--- src/rtl/serial_frame_tx.sv ---
// Serial frame transmitter: sends marker 1,1,0, then DATA_W payload bits MSB first,
// then IDLE_BITS guard zeros, advancing one bit per bit_en strobe.
module serial_frame_tx #(
    parameter int DATA_W    = 8,
    parameter int IDLE_BITS = 2
) (
    input  logic              clk,
    input  logic              nrst,
    input  logic              bit_en,
    input  logic [DATA_W-1:0] tx_data,
    input  logic              tx_valid,
    output logic              tx_ready,
    output logic              x_out,
    output logic              busy,
    output logic              frame_done
);

    localparam int MAX_N = (DATA_W > IDLE_BITS) ? ((DATA_W > 3) ? DATA_W : 3)
                                                : ((IDLE_BITS > 3) ? IDLE_BITS : 3);
    localparam int CW    = $clog2(MAX_N) + 1;

    // Handshake: a word transfers on any clk edge where tx_valid and tx_ready are
    // both high; tx_ready is a pure decode of IDLE, so upstream may hold tx_valid.
    typedef enum logic [1:0] {IDLE, SYNC, DATA, GAP} state_t;

    state_t            state, state_nxt;
    logic [CW-1:0]     cnt, cnt_nxt;
    logic [DATA_W-1:0] shreg, shreg_nxt;
    logic              x_nxt;
    logic              done_nxt;

    always_ff @(posedge clk or negedge nrst) begin
        if (!nrst) begin
            state      <= IDLE;
            cnt        <= '0;
            shreg      <= '0;
            x_out      <= 1'b0;
            frame_done <= 1'b0;
        end else begin
            state      <= state_nxt;
            cnt        <= cnt_nxt;
            shreg      <= shreg_nxt;
            x_out      <= x_nxt;
            frame_done <= done_nxt;
        end
    end

    always_comb begin
        state_nxt = state;
        cnt_nxt   = cnt;
        shreg_nxt = shreg;
        x_nxt     = x_out;
        done_nxt  = 1'b0;
        case (state)
            IDLE: begin
                // bit_en plays no part here; the first marker bit waits for a later strobe
                x_nxt = 1'b0;
                if (tx_valid) begin
                    shreg_nxt = tx_data;
                    cnt_nxt   = '0;
                    state_nxt = SYNC;
                end
            end
            SYNC: begin
                if (bit_en) begin
                    x_nxt = (cnt != CW'(2));
                    if (cnt == CW'(2)) begin
                        cnt_nxt   = '0;
                        state_nxt = DATA;
                    end else begin
                        cnt_nxt = cnt + CW'(1);
                    end
                end
            end
            DATA: begin
                if (bit_en) begin
                    x_nxt     = shreg[DATA_W-1];
                    shreg_nxt = shreg << 1;
                    if (cnt == CW'(DATA_W - 1)) begin
                        cnt_nxt   = '0;
                        state_nxt = GAP;
                    end else begin
                        cnt_nxt = cnt + CW'(1);
                    end
                end
            end
            GAP: begin
                if (bit_en) begin
                    x_nxt = 1'b0;
                    if (cnt == CW'(IDLE_BITS - 1)) begin
                        cnt_nxt   = '0;
                        state_nxt = IDLE;
                        done_nxt  = 1'b1;
                    end else begin
                        cnt_nxt = cnt + CW'(1);
                    end
                end
            end
            default: begin
                state_nxt = IDLE;
                cnt_nxt   = '0;
                x_nxt     = 1'b0;
            end
        endcase
    end

    assign tx_ready = (state == IDLE);
    assign busy     = (state != IDLE);

endmodule
--- config.mk ---
export PLATFORM = asap7
export DESIGN_NAME = serial_frame_tx
export DESIGN_NICKNAME = d
export VERILOG_FILES = /design/src/rtl/serial_frame_tx.sv
export SDC_FILE = /design/constraint.sdc
export NUM_CORES = 1
export LEC_CHECK = 0
export ABC_AREA = 1
export ABC_CLOCK_PERIOD_IN_PS = 370
export BUFFER_PORTS_ARGS = -buffer_cell BUFx4_ASAP7_75t_R
export CAP_MARGIN = 30
export CORE_MARGIN = 1.2
export CORE_UTILIZATION = 30
export CORNER = WC
export CTS_CLUSTER_SIZE = 40
export DETAILED_ROUTE_END_ITERATION = 8
export GPL_ROUTABILITY_DRIVEN = 0
export PLACE_DENSITY = 0.62
export SLEW_MARGIN = 20
export SYNTH_ARGS = -nofsm -noshare
export SYNTH_HDL_FRONTEND = slang
export SYNTH_SLANG_ARGS = --single-unit
--- constraint.sdc ---
# times in ps, capacitances in fF
create_clock -name clk -period 370 [get_ports clk]
set_input_delay 74 -clock clk [delete_from_list [all_inputs] [get_ports clk]]
set_output_delay 74 -clock clk [all_outputs]
set_load 0.5 [all_outputs]
# Word level (Yosys, flattened, before mapping)
# Index checks and enable logic that the tools add are counted.
# op_classes
add_sub_neg	1
eq_ne	14
mux	26
reduce_logical	7
# ops
operator	count
$mux W4	7
$mux W8	2
$pmux W4 S4	1
$pmux W8 S2	1
$mux W2	7
$ne A2 B2 Y1 const B	7
$pmux W2 S4	1
$reduce_and A7 Y1	1
$mux W1	6
$reduce_and A3 Y1	2
$add A4 B1 Y4 const B	1
$eq A2 B2 Y1 const B	2
$eq A4 B1 Y1 const B	1
$eq A4 B2 Y1 const B	1
$eq A4 B3 Y1 const B	1
$ne A4 B2 Y1 const B	1
$pmux W1 S4	1
$reduce_and A4 Y1	1
$reduce_bool A2 Y1	2
$eq A2 B1 Y1 const B	1
$logic_not A2 Y1	1
# word_totals
regBits	16
in_bits	12
output_inout_bits	4

# Logic depth before layout (Yosys ltp)
# Gate-level depths: netlist (run 1).
# logic_depth
ltp_word	4
depth_mapped	8
depth_no_buf	7

# Least setup slack after synthesis (run 1)
# OpenSTA, ideal clock, no wires.
# synth_timing
path_type	reg-to-reg
from	reg state[1]
to	reg shreg[5]
arrival_time_ps	354.4
t_required_ps	358.1
path_slack_ps	3.6
path_stages_with_launch	7
synth_period_minus_slack_ps	366.4
cell_sequence	DFFASRHQNx1 INVx3 NAND2x2 OAI21x1 BUFx6f NOR2x1 AO21x2
# synth_via
elab_chain_len	3
elab_cells_between_ends	7
# synth_lines
item	line	rtl
start: declaration	26	state_t state, state_nxt;
start signal: assignment	40	state <= state_nxt;
$eq A2 B2 Y1 or $logic_not A2 Y1 (tied branches)	54	case (state)
$ne A2 B2 Y1 (no source line) or $reduce_bool A2 Y1 (tied branches)	--	
$reduce_and A3 Y1 (no source line)	--	
end signal: assignment	42	shreg <= shreg_nxt;
end: declaration	28	logic [DATA_W-1:0] shreg, shreg_nxt;
# Parallel ways exist; a longest one is shown, timed or not.
# A chain may end at the register's enable or synchronous reset.

# Worst setup path in the final report (run 1)
# layout_timing
from	reg state[0]
to	reg shreg[2]
# The elaborated chain is that of the path after synthesis.

==> summary.md, run 1 <==
| Metric | Value |
|---|---|
| Status | `finished clean` |
| M3 routed WL | `between 100 and 150 µm` |
| FF-to-FF setup slack | `15 ps` |
| Skew-Pair Late Insertion Delay | `~66 ps` |
| Drt first pass iters | `4` |
| CTS clk-pin slew, worst paths | `between 40 and 50 ps` |
| RR Endpoint | `shreg[2]` |
| Wl on M2 | `about 120 µm` |
| Die width | `roughly 9.5 µm` |
| H-tree Lvls | `1` |
| Most common cell after layout, fill and taps aside | `NOR2x1` |
| GR Overflow Total | `0` |
| PortBufs | `15` |
| Remaining antenna violation count after routing | `0` |
| Synthesis-to-finish area growth | `33.8%` |
| Req. time, crit path | `about 430 ps` |
| Syn Area/Cell | `roughly 0.13 µm²` |
| Worst-path cell chain | `BUFx6f -> BUFx2 -> NAND2x2 -> BUFx6f -> NOR2x1 -> AO21x1 -> AO21x2` |
| Vias/cell | `5.18` |
| Cell Area, Synth | `15.2 µm²` |
| Worst hold path class | `in -> async` |
| Most frequent cells in the layout | `NOR2x1 (23), DFFASRHQNx1 (16), TIEHIx1 (16)` |
| Unrepaired setup endpoints after global routing | `no` |
| Initial DRC count | `4` |
| Crit share post-route | `0.960` |
| CTS Buf Count | `3` |
| Synth cell types | `24` |
| Startpoint types | `register` |
| Hold slack final | `around 6 ps` |
| Crit Path Category | `reg -> reg` |
| Vias | `1,083` |
| Post-DP HPWL | `between 200 and 250 µm` |
| Row count | `25` |
| Leakage | `between 150 and 200 nW` |
| Vias in the first global route | `1,066` |
| Worst Clk Skew | `6.95 ps` |
| Clk sink count | `16` |
| R2R cell count | `7` |
| Top Ports | `16` |
| # DRC | `0` |
| CP Max Fanout | `14` |
| Chip height | `approximately 9.5 µm` |
| Max Transition Viols Final | `0` |
| Power per Cell Area | `~14,000 nW/µm²` |
| Die Footprint | `90.6 µm²` |
| WL/cell | `approximately 1.3 µm` |
| Longest Clk Path Bufs | `2` |
| Slowest cell delay on critical path | `roughly 100 ps` |
| Crit path arrival time | `~420 ps` |
| First-pass GRT wire length | `481 µm` |
| DP Area | `19.2 µm²` |
| CTS tree | `built` |
| CP most frequent cell | `BUFx6f` |
| Starting Density | `0.318` |
| Measured slew at the worst slew-check pin | `~83 ps` |
| Fin crit period | `355 ps` |
| Synthesis Warnings | `1` |
| Fraction of layout cells with a size suffix above 1 | `0.352` |
| Gr usage total | `0.0416` |
| Hold Vio Cnt, Final | `0` |
| Diodes inserted | `0` |
| Root Buffer | `BUFx2` |
| Post-synthesis register bit count | `16` |
| Sequential area share after synthesis | `0.399` |
| Pin count of the biggest net entering global routing | `17` |
| Fmax | `2820 MHz` |
| Cell area after layout | `approximately 20 µm²` |
| Total negative slack | `0 ps` |
| Cells after synthesis | `113` |
| Worst Setup End Kind | `register` |
| DRT Wirelength | `between 200 and 300 µm` |
| Slew margin rel. | `0.742` |
| Max Cap Viol | `0` |
| Core ar. | `between 40 and 50 µm²` |
| Cell with the largest stage delay on the worst path | `DFFASRHQNx1` |
| Reg2Reg Launch Point | `state[0]` |
| Final setup viols | `0` |
| M4 WL | `~21 µm` |
| Peak VDD IR | `between 2 and 3 mV` |
| Nets | `172` |
[kinds of logic after synthesis]
family	after synthesis	synth area share
DFF	16	0.399
AOI/OAI and AO/OA	34	0.234
xor gates and xnor gates	1	0.0106
and+or+nand+nor	42	0.271
buffers and inverters	19	0.0825
other	1	0.00288
[Yosys cell counts]
cell / number / area share
AO21x2: 7 / 0.047
OAI22x1: 2 / 0.019
AND3x1: 1 / 0.0058
NAND2x2: 2 / 0.019
OA21x2: 3 / 0.020
BUFx2: 2 / 0.0096
AND2x2: 1 / 0.0058
AND4x1: 1 / 0.0067
NAND3x1: 2 / 0.021
OR3x1: 1 / 0.0058
AOI21x1: 3 / 0.023
AO21x1: 12 / 0.069
AND2x6: 1 / 0.012
INVx1: 12 / 0.035
NOR2x1: 24 / 0.14
AOI22x1: 1 / 0.0096
TIEHIx1: 1 / 0.0029
XOR2x2: 1 / 0.011
BUFx6f: 3 / 0.029
INVx3: 2 / 0.0096
NAND2x1: 8 / 0.046
DFFASRHQNx1: 16 / 0.40
NOR3x1: 1 / 0.011
OAI21x1: 6 / 0.046
[stage by stage]
stage	setup WS (ps)	util	cells	total power, mW
2_1_floorplan	3.63	-	128	0.205
3_3_place_gp	18.5	0.402	198	0.231
3_5_place_dp	14.1	0.402	198	0.232
4_1_cts	4.96	0.416	206	0.265
5_1_grt	1.45	0.426	209	0.288
6_report	15.0	0.426	209	0.275
[where the power goes]
| group | internal (mW) | total, mW | switching, mW |
|---|---|---|---|
| Combinational | 0.0847 | 0.175 | 0.0899 |
| Sequential | 0.0600 | 0.0731 | 0.0131 |
| Clock | 0.0136 | 0.0268 | 0.0132 |
| Total | 0.158 | 0.275 | 0.116 |
[flip-flops by register name, summed over array words and instances, names as in the netlist]
| signal | flops |
|---|---|
| state | 2 |
| frame_done | 1 |
| shreg | 8 |
| x_out | 1 |
| cnt | 4 |
[how the worst max path moves through the flow]
stage / from / to / slack [ps] / depth (start not counted)
final: state[0] / shreg[2] / 15 / 7
after global routing: cnt[1] / state[1] / 1 / 7
after global placement: state[1] / shreg[5] / 18 / 6
after CTS: state[0] / busy / 5 / 4
after detailed placement: state[1] / cnt[3] / 14 / 6
after floorplan: state[1] / shreg[5] / 4 / 6
[worst max-delay path, delay by kind of cell, from the launching register on]
family / cells / cell delay [ps]
DFF: 1 / 100
AOI/OAI and AO/OA: 2 / 70
and+or+nand+nor: 2 / 56
buffers and inverters: 3 / 120
[layer usage]
| layer | vias to the layer above | GRT usage | share of wire |
|---|---|---|---|
| M7 | - | 0 | 0 |
| M5 | 0 | 0.0104 | 0.018 |
| M3 | 43 | 0.0806 | 0.48 |
| M6 | 0 | 0 | 0 |
| M4 | 7 | 0.0196 | 0.074 |
| M1 | 438 | - | - |
| M2 | 595 | 0.0921 | 0.42 |
[cell type report]
type | instances | area (µm²)
multi-input cells | 77 | 7.96
fillers | 259 | 27.4
well taps | 50 | 1.46
repair buffers | 32 | 3.05
inverters | 14 | 0.700
tie cells | 16 | 0.700
clock buffers | 4 | 0.394
flip-flops and latches | 16 | 6.07
[timing repair]
| action | CTS | global route |
|---|---|---|
| pin swaps | 0 | 4 |
| hold buffers | 0 | 0 |
| setup buffers | 4 | 3 |
| endpoints found under the setup margin | 2 | 9 |
| gates resized for setup | 1 | 8 |
No activity file was read; power rests on OpenSTA's default activity.
==> run 2: changes to the inputs <==
==> constraint.sdc (replaced) <==
# times in ps, capacitances in fF
create_clock -name clk -period 370 [get_ports clk]
set_input_delay 74 -clock clk [delete_from_list [all_inputs] [get_ports clk]]
set_output_delay 74 -clock clk [all_outputs]
set_load 2 [all_outputs]
==> run 2 against run 1 <==
  * Global-route usage is essentially flat
  * Core utilization shrank 0.24 points
  * Combinational power is essentially flat
  * Design area shrank 0.57%
  * Fmax shrank 1.2%
  * First-iteration DRC count grew to 2.5 times the previous value
  * Clock-buffer cell count is the same
  * Critical path depth shrank 3
  * Final cell count shrank 1.9%
  * Non-clock buffer count shrank 4
  * Critical path type is now reg -> out
  * Highest routed layer unchanged
==> summary.md, run 2 (same netlist as run 1, synthesis figures left out) <==
| Metric | Value |
|---|---|
| Drt first pass iters | `2` |
| Clock power frac | `0.099` |
| Worst Clk Skew | `roughly 5.7 ps` |
| DRT Wirelength | `285 µm` |
| Peak VDD IR | `approximately 3.0 mV` |
| Die width | `around 9.5 µm` |
| Gr usage total | `0.0412` |
| Crit Path Category | `reg -> out` |
| Vias | `1,048` |
| Power per Cell Area | `between 10,000 and 15,000 nW/µm²` |
| RR Endpoint | `state[1]` |
| Register area | `around 6.1 µm²` |
| Max Cap Viol | `0` |
| FF-to-FF setup slack | `between 10 and 15 ps` |
| Root Buffer | `BUFx2` |
| GR Overflow Total | `0` |
| Wl on M2 | `112 µm` |
| Remaining antenna violation count after routing | `0` |
| DR top layer | `M5` |
| R2R cell count | `7` |
| Worst Setup End Kind | `primary output` |
| Vias in the first global route | `approximately 1,000` |
| Final setup viols | `0` |
| Most common cell after layout, fill and taps aside | `NOR2x1` |
| Row count | `25` |
| Pwr Total | `between 200 and 300 µW` |
| CTS clk-pin slew, worst paths | `roughly 48 ps` |
| Initial DRC count | `10` |
| Worst hold path class | `in -> async` |
| Top Registers | `shreg x8, cnt x4, state x2` |
| Starting Density | `0.318` |
| Measured slew at the worst slew-check pin | `slightly above 90 ps` |
| Skew-Pair Late Insertion Delay | `66 ps` |
| First-pass GRT wire length | `about 480 µm` |
| Slew margin rel. | `0.711` |
| Multi-input logic area | `just under 8 µm²` |
| Diodes inserted | `0` |
| Total negative slack | `0 ps` |
| CTS tree | `built` |
| Comb power frac | `0.636` |
| Leakage | `a little under 200 nW` |
| Max Transition Viols Final | `0` |
| Nets | `around 170` |
| Clk sink count | `16` |
| Die Footprint | `slightly above 90 µm²` |
| Synthesis-to-finish area growth | `33.0%` |
| Pin count of the biggest net entering global routing | `17` |
| Sw Share | `0.432` |
| Core ar. | `roughly 48 µm²` |
| Longest Clk Path Bufs | `2` |
| M3 routed WL | `139 µm` |
| Startpoint types | `register` |
| Post-CTS Hold Buffers | `0` |
| Post-DP HPWL | `213 µm` |
| Crit path arrival time | `285 ps` |
| DP Area | `about 19 µm²` |
| H-tree Lvls | `1` |
| Most frequent cells in the layout | `NOR2x1 (23), DFFASRHQNx1 (16), TIEHIx1 (16)` |
| Hold Vio Cnt, Final | `0` |
| WL/cell | `1.39 µm` |
| Critical Path Sink | `busy` |
| Chip height | `around 9.5 µm` |
| M4 WL | `roughly 28 µm` |
| Cell area after layout | `slightly above 20 µm²` |
| CTS Buf Count | `3` |
| Max reg flops | `8` |
| # DRC | `0` |
| Internal Power | `approximately 160 µW` |
| P_sw | `~120 µW` |
| Reg2Reg Launch Point | `state[0]` |
| Req. time, crit path | `roughly 300 ps` |
| CP Launch Point | `state[0]` |
| Top Ports | `16` |
| Largest register by flop count | `shreg` |
| Filler cells | `between 200 and 250` |
| Fmax | `around 2800 MHz` |
| Crit share post-route | `0.972` |
| Fin crit period | `around 360 ps` |
| PortBufs | `15` |
| Fraction of layout cells with a size suffix above 1 | `0.342` |
| Sequential share of power | `0.265` |
| Status | `finished clean` |
| CP Max Fanout | `6` |
| Unrepaired setup endpoints after global routing | `no` |
| Vias/cell | `around 5` |
## run 2: power by group through the flow
| stage | sequential [mW] | combinational (mW) | clock [mW] |
|---|---|---|---|
| floorplan | 0.0733 | 0.135 | 0 |
| global placement | 0.0754 | 0.159 | 0 |
| detailed placement | 0.0759 | 0.159 | 0 |
| CTS | 0.0733 | 0.168 | 0.0276 |
| global route | 0.0745 | 0.185 | 0.0289 |
| finish | 0.0733 | 0.176 | 0.0273 |
## run 2: worst min path at each step
| stage | slack, ps | start | endpoint | depth (start not counted) |
|---|---|---|---|---|
| finish | 6 | nrst | frame_done | 1 |
| global route | 3 | nrst | frame_done | 1 |
| CTS | 7 | nrst | frame_done | 1 |
| detailed placement | 84 | x_out | x_out | 1 |
| global placement | 84 | x_out | x_out | 1 |
| floorplan | 46 | nrst | cnt[0] | 0 |
## run 2: timing repair
item | CTS | global route
gates cloned | 0 | 0
pin swaps | 0 | 5
resized for setup | 1 | 9
setup buffers | 3 | 0
endpoints found under the setup margin | 2 | 5
## run 2: metrics by stage
step           utilization  std cells  hold slack, ps  worst slack, ps
2_1_floorplan            -        128            45.8             1.74
3_3_place_gp         0.402        198            83.5             18.9
3_5_place_dp         0.402        198            84.3             11.9
4_1_cts              0.416        205            6.78             2.44
5_1_grt              0.423        205            2.62            0.189
6_report             0.423        205            5.73             10.5
## run 2: area by class of cell
type                       count  area share
sequential                    16       0.300
tie                           16      0.0346
clock buffer                   4      0.0195
tap                           50      0.0722
timing repair buffer          28       0.144
inverter                      14      0.0368
multi-input combinational     77       0.393
## run 2: worst max-delay path, cell delays in order (launching register included)
cell and delay (ps):
DFFASRHQNx1 101, BUFx6f 37, AND2x6 42, INVx3 13, BUFx4f 25
## run 2: metal layers
layer,global-route usage,vias up
M1,-,430
M2,0.0880,563
M3,0.0810,50
M4,0.0237,5
M5,0.00760,0
M6,0,0
M7,0,-
==> run 3: changes to the inputs <==
- ABC_CLOCK_PERIOD_IN_PS: 370 -> not set
- PLACE_DENSITY: 0.62 -> 0.55
==> run 3 against run 2 <==
  * Die area unchanged
  * Critical endpoint is now shreg[2]
  * Register-to-register slack is essentially flat
  * Combinational power decreased by 5%
  * Fmax rose by 1.0%
  * Critical path depth is 3 higher
  * First-iteration DRC count rose by 30%
  * Sequential power shrank 0.8%
  * Setup slack improved by 3.6 ps
  * Core utilization fell by 0.55 points
  * Clock-buffer cell count is the same
  * Design area is 1.3% lower
  * Hold slack worse by 0.59 ps
  * Largest power group unchanged
==> summary.md, run 3 (same netlist as run 1, synthesis figures left out) <==
| Metric | Value |
|---|---|
| Die width | `9.52 µm` |
| First-pass GRT wire length | `around 470 µm` |
| Pin count of the biggest net entering global routing | `17` |
| Synthesis-to-finish area growth | `31.3%` |
| Req. time, crit path | `around 440 ps` |
| Vias | `1,095` |
| Diodes inserted | `0` |
| # DRC | `0` |
| DRT Wirelength | `280 µm` |
| Most common cell after layout, fill and taps aside | `NOR2x1` |
| CTS tree | `built` |
| Fraction of layout cells with a size suffix above 1 | `0.331` |
| Peak VDD IR | `2.54 mV` |
| Worst hold path class | `in -> async` |
| Fin crit period | `about 360 ps` |
| Final setup viols | `0` |
| CP Max Fanout | `14` |
| PortBufs | `15` |
| Largest register by flop count | `shreg` |
| Startpoint types | `register` |
| GR Overflow Total | `0` |
| Initial DRC count | `13` |
| Status | `finished clean` |
| Nets | `170` |
| Gr usage total | `0.0408` |
| Leakage | `~190 nW` |
| Vias/cell | `about 5.3` |
| Clk sink count | `16` |
| Crit Path Category | `reg -> reg` |
| Unrepaired setup endpoints after global routing | `no` |
| Hold slack final | `about 5 ps` |
| Worst Setup End Kind | `register` |
| Top Registers | `shreg x8, cnt x4, state x2` |
| Chip height | `9.52 µm` |
| Row count | `25` |
| Max reg flops | `8` |
| Cell area after layout | `about 20 µm²` |
| Worst Clk Skew | `5.98 ps` |
| Max Transition Viols Final | `0` |
| Pwr Total | `268 µW` |
| Hold Vio Cnt, Final | `0` |
| Power per Cell Area | `about 13,000 nW/µm²` |
| Max Cap Viol | `0` |
| Filler cells | `246` |
| Crit path arrival time | `approximately 420 ps` |
| Remaining antenna violation count after routing | `0` |
| Post-DP HPWL | `around 210 µm` |
| Root Buffer | `BUFx2` |
| CTS clk-pin slew, worst paths | `48 ps` |
| Measured slew at the worst slew-check pin | `between 60 and 70 ps` |
| WL/cell | `around 1.4 µm` |
| Top Ports | `16` |
| Die Footprint | `~90 µm²` |
| H-tree Lvls | `1` |
| Cell with the largest stage delay on the worst path | `DFFASRHQNx1` |
| Vias in the first global route | `1,046` |
| Fmax | `approximately 2800 MHz` |
| WP buf/inv | `3` |
| Most frequent cells in the layout | `NOR2x1 (24), DFFASRHQNx1 (16), TIEHIx1 (16)` |
| Slew margin rel. | `0.802` |
| Total negative slack | `0 ps` |
| Drt first pass iters | `2` |
| Skew-Pair Late Insertion Delay | `67 ps` |
| Crit share post-route | `0.962` |
| Longest Clk Path Bufs | `2` |
| DP Area | `approximately 19 µm²` |
| Slowest cell delay on critical path | `113 ps` |
| CTS Buf Count | `3` |
| Starting Density | `0.318` |
| Final worst-path setup slack | `about 14 ps` |
| Core ar. | `47.7 µm²` |
| Worst-path cell chain | `BUFx3 -> BUFx2 -> NAND2x2 -> BUFx6f -> NOR2x1 -> AO21x1 -> AO21x2` |
| Delay-heaviest family, CP | `buffers and inverters` |
| Place WS | `about 5.7 ps` |
run 3: cell types whose count changed in the layout (fill, tap and decap cells not counted), sizes merged:
cell and delta:
BUF +2
run 3: timing repair:
action,in CTS,in global routing
hold buffers,0,0
pin swaps,0,1
setup endpoints to repair,2,8
resized for setup,0,2
setup buffers,3,1
run 3: path summary, 6_finish.rpt:
path                                from    endpoint  slack, ps  cells past startpoint
max in group asynchronous           nrst    shreg[0]        338                      1
worst min-delay path                nrst  frame_done          5                      1
min in group clk                  bit_en  frame_done         38                      2
worst min register to register     x_out       x_out         84                      1
worst max register to register  state[0]    shreg[2]         14                      7
worst max-delay path            state[0]    shreg[2]         14                      7
run 3: area by class of cell:
cell class | instances | area (µm²) | area share
flip-flops and latches | 16 | 6.07 | 0.304
clock buffers | 4 | 0.394 | 0.0197
inverters | 14 | 0.685 | 0.0344
repair buffers | 30 | 2.81 | 0.141
tie cells | 16 | 0.700 | 0.0351
well taps | 50 | 1.46 | 0.0731
multi-input cells | 77 | 7.83 | 0.393
run 3: stage by stage:
stage | cells | utilization
CTS | 206 | 0.415
global placement | 199 | 0.402
floorplan | 128 | -
detailed placement | 199 | 0.402
global route | 207 | 0.418
finish | 207 | 0.418
run 3: where the power goes:
part | total (mW) | leakage [nW] | switching [mW] | internal [mW]
clock network | 0.0274 | 6.13 | 0.0138 | 0.0136
logic | 0.168 | 149 | 0.0891 | 0.0787
registers | 0.0727 | 35.0 | 0.0128 | 0.0600
run 3: worst reg2reg max path, delay by kind of cell, from the launching register on:
family | cells | stage delay, ps
AOI/OAI and AO/OA | 2 | 70
buffers and inverters | 3 | 122
DFF | 1 | 113
and+or+nand+nor | 2 | 51
run 3: layer usage:
layer  up-vias  part of all wire  GRT usage  wire length [µm]
M1         434                 -          -                 -
M2         609              0.41     0.0872               116
M3          45              0.47     0.0792               131
M4           7             0.089     0.0210                25
M5           0             0.021     0.0119                 6
M6           0                 0          0                 0
M7           -                 0          0                 0
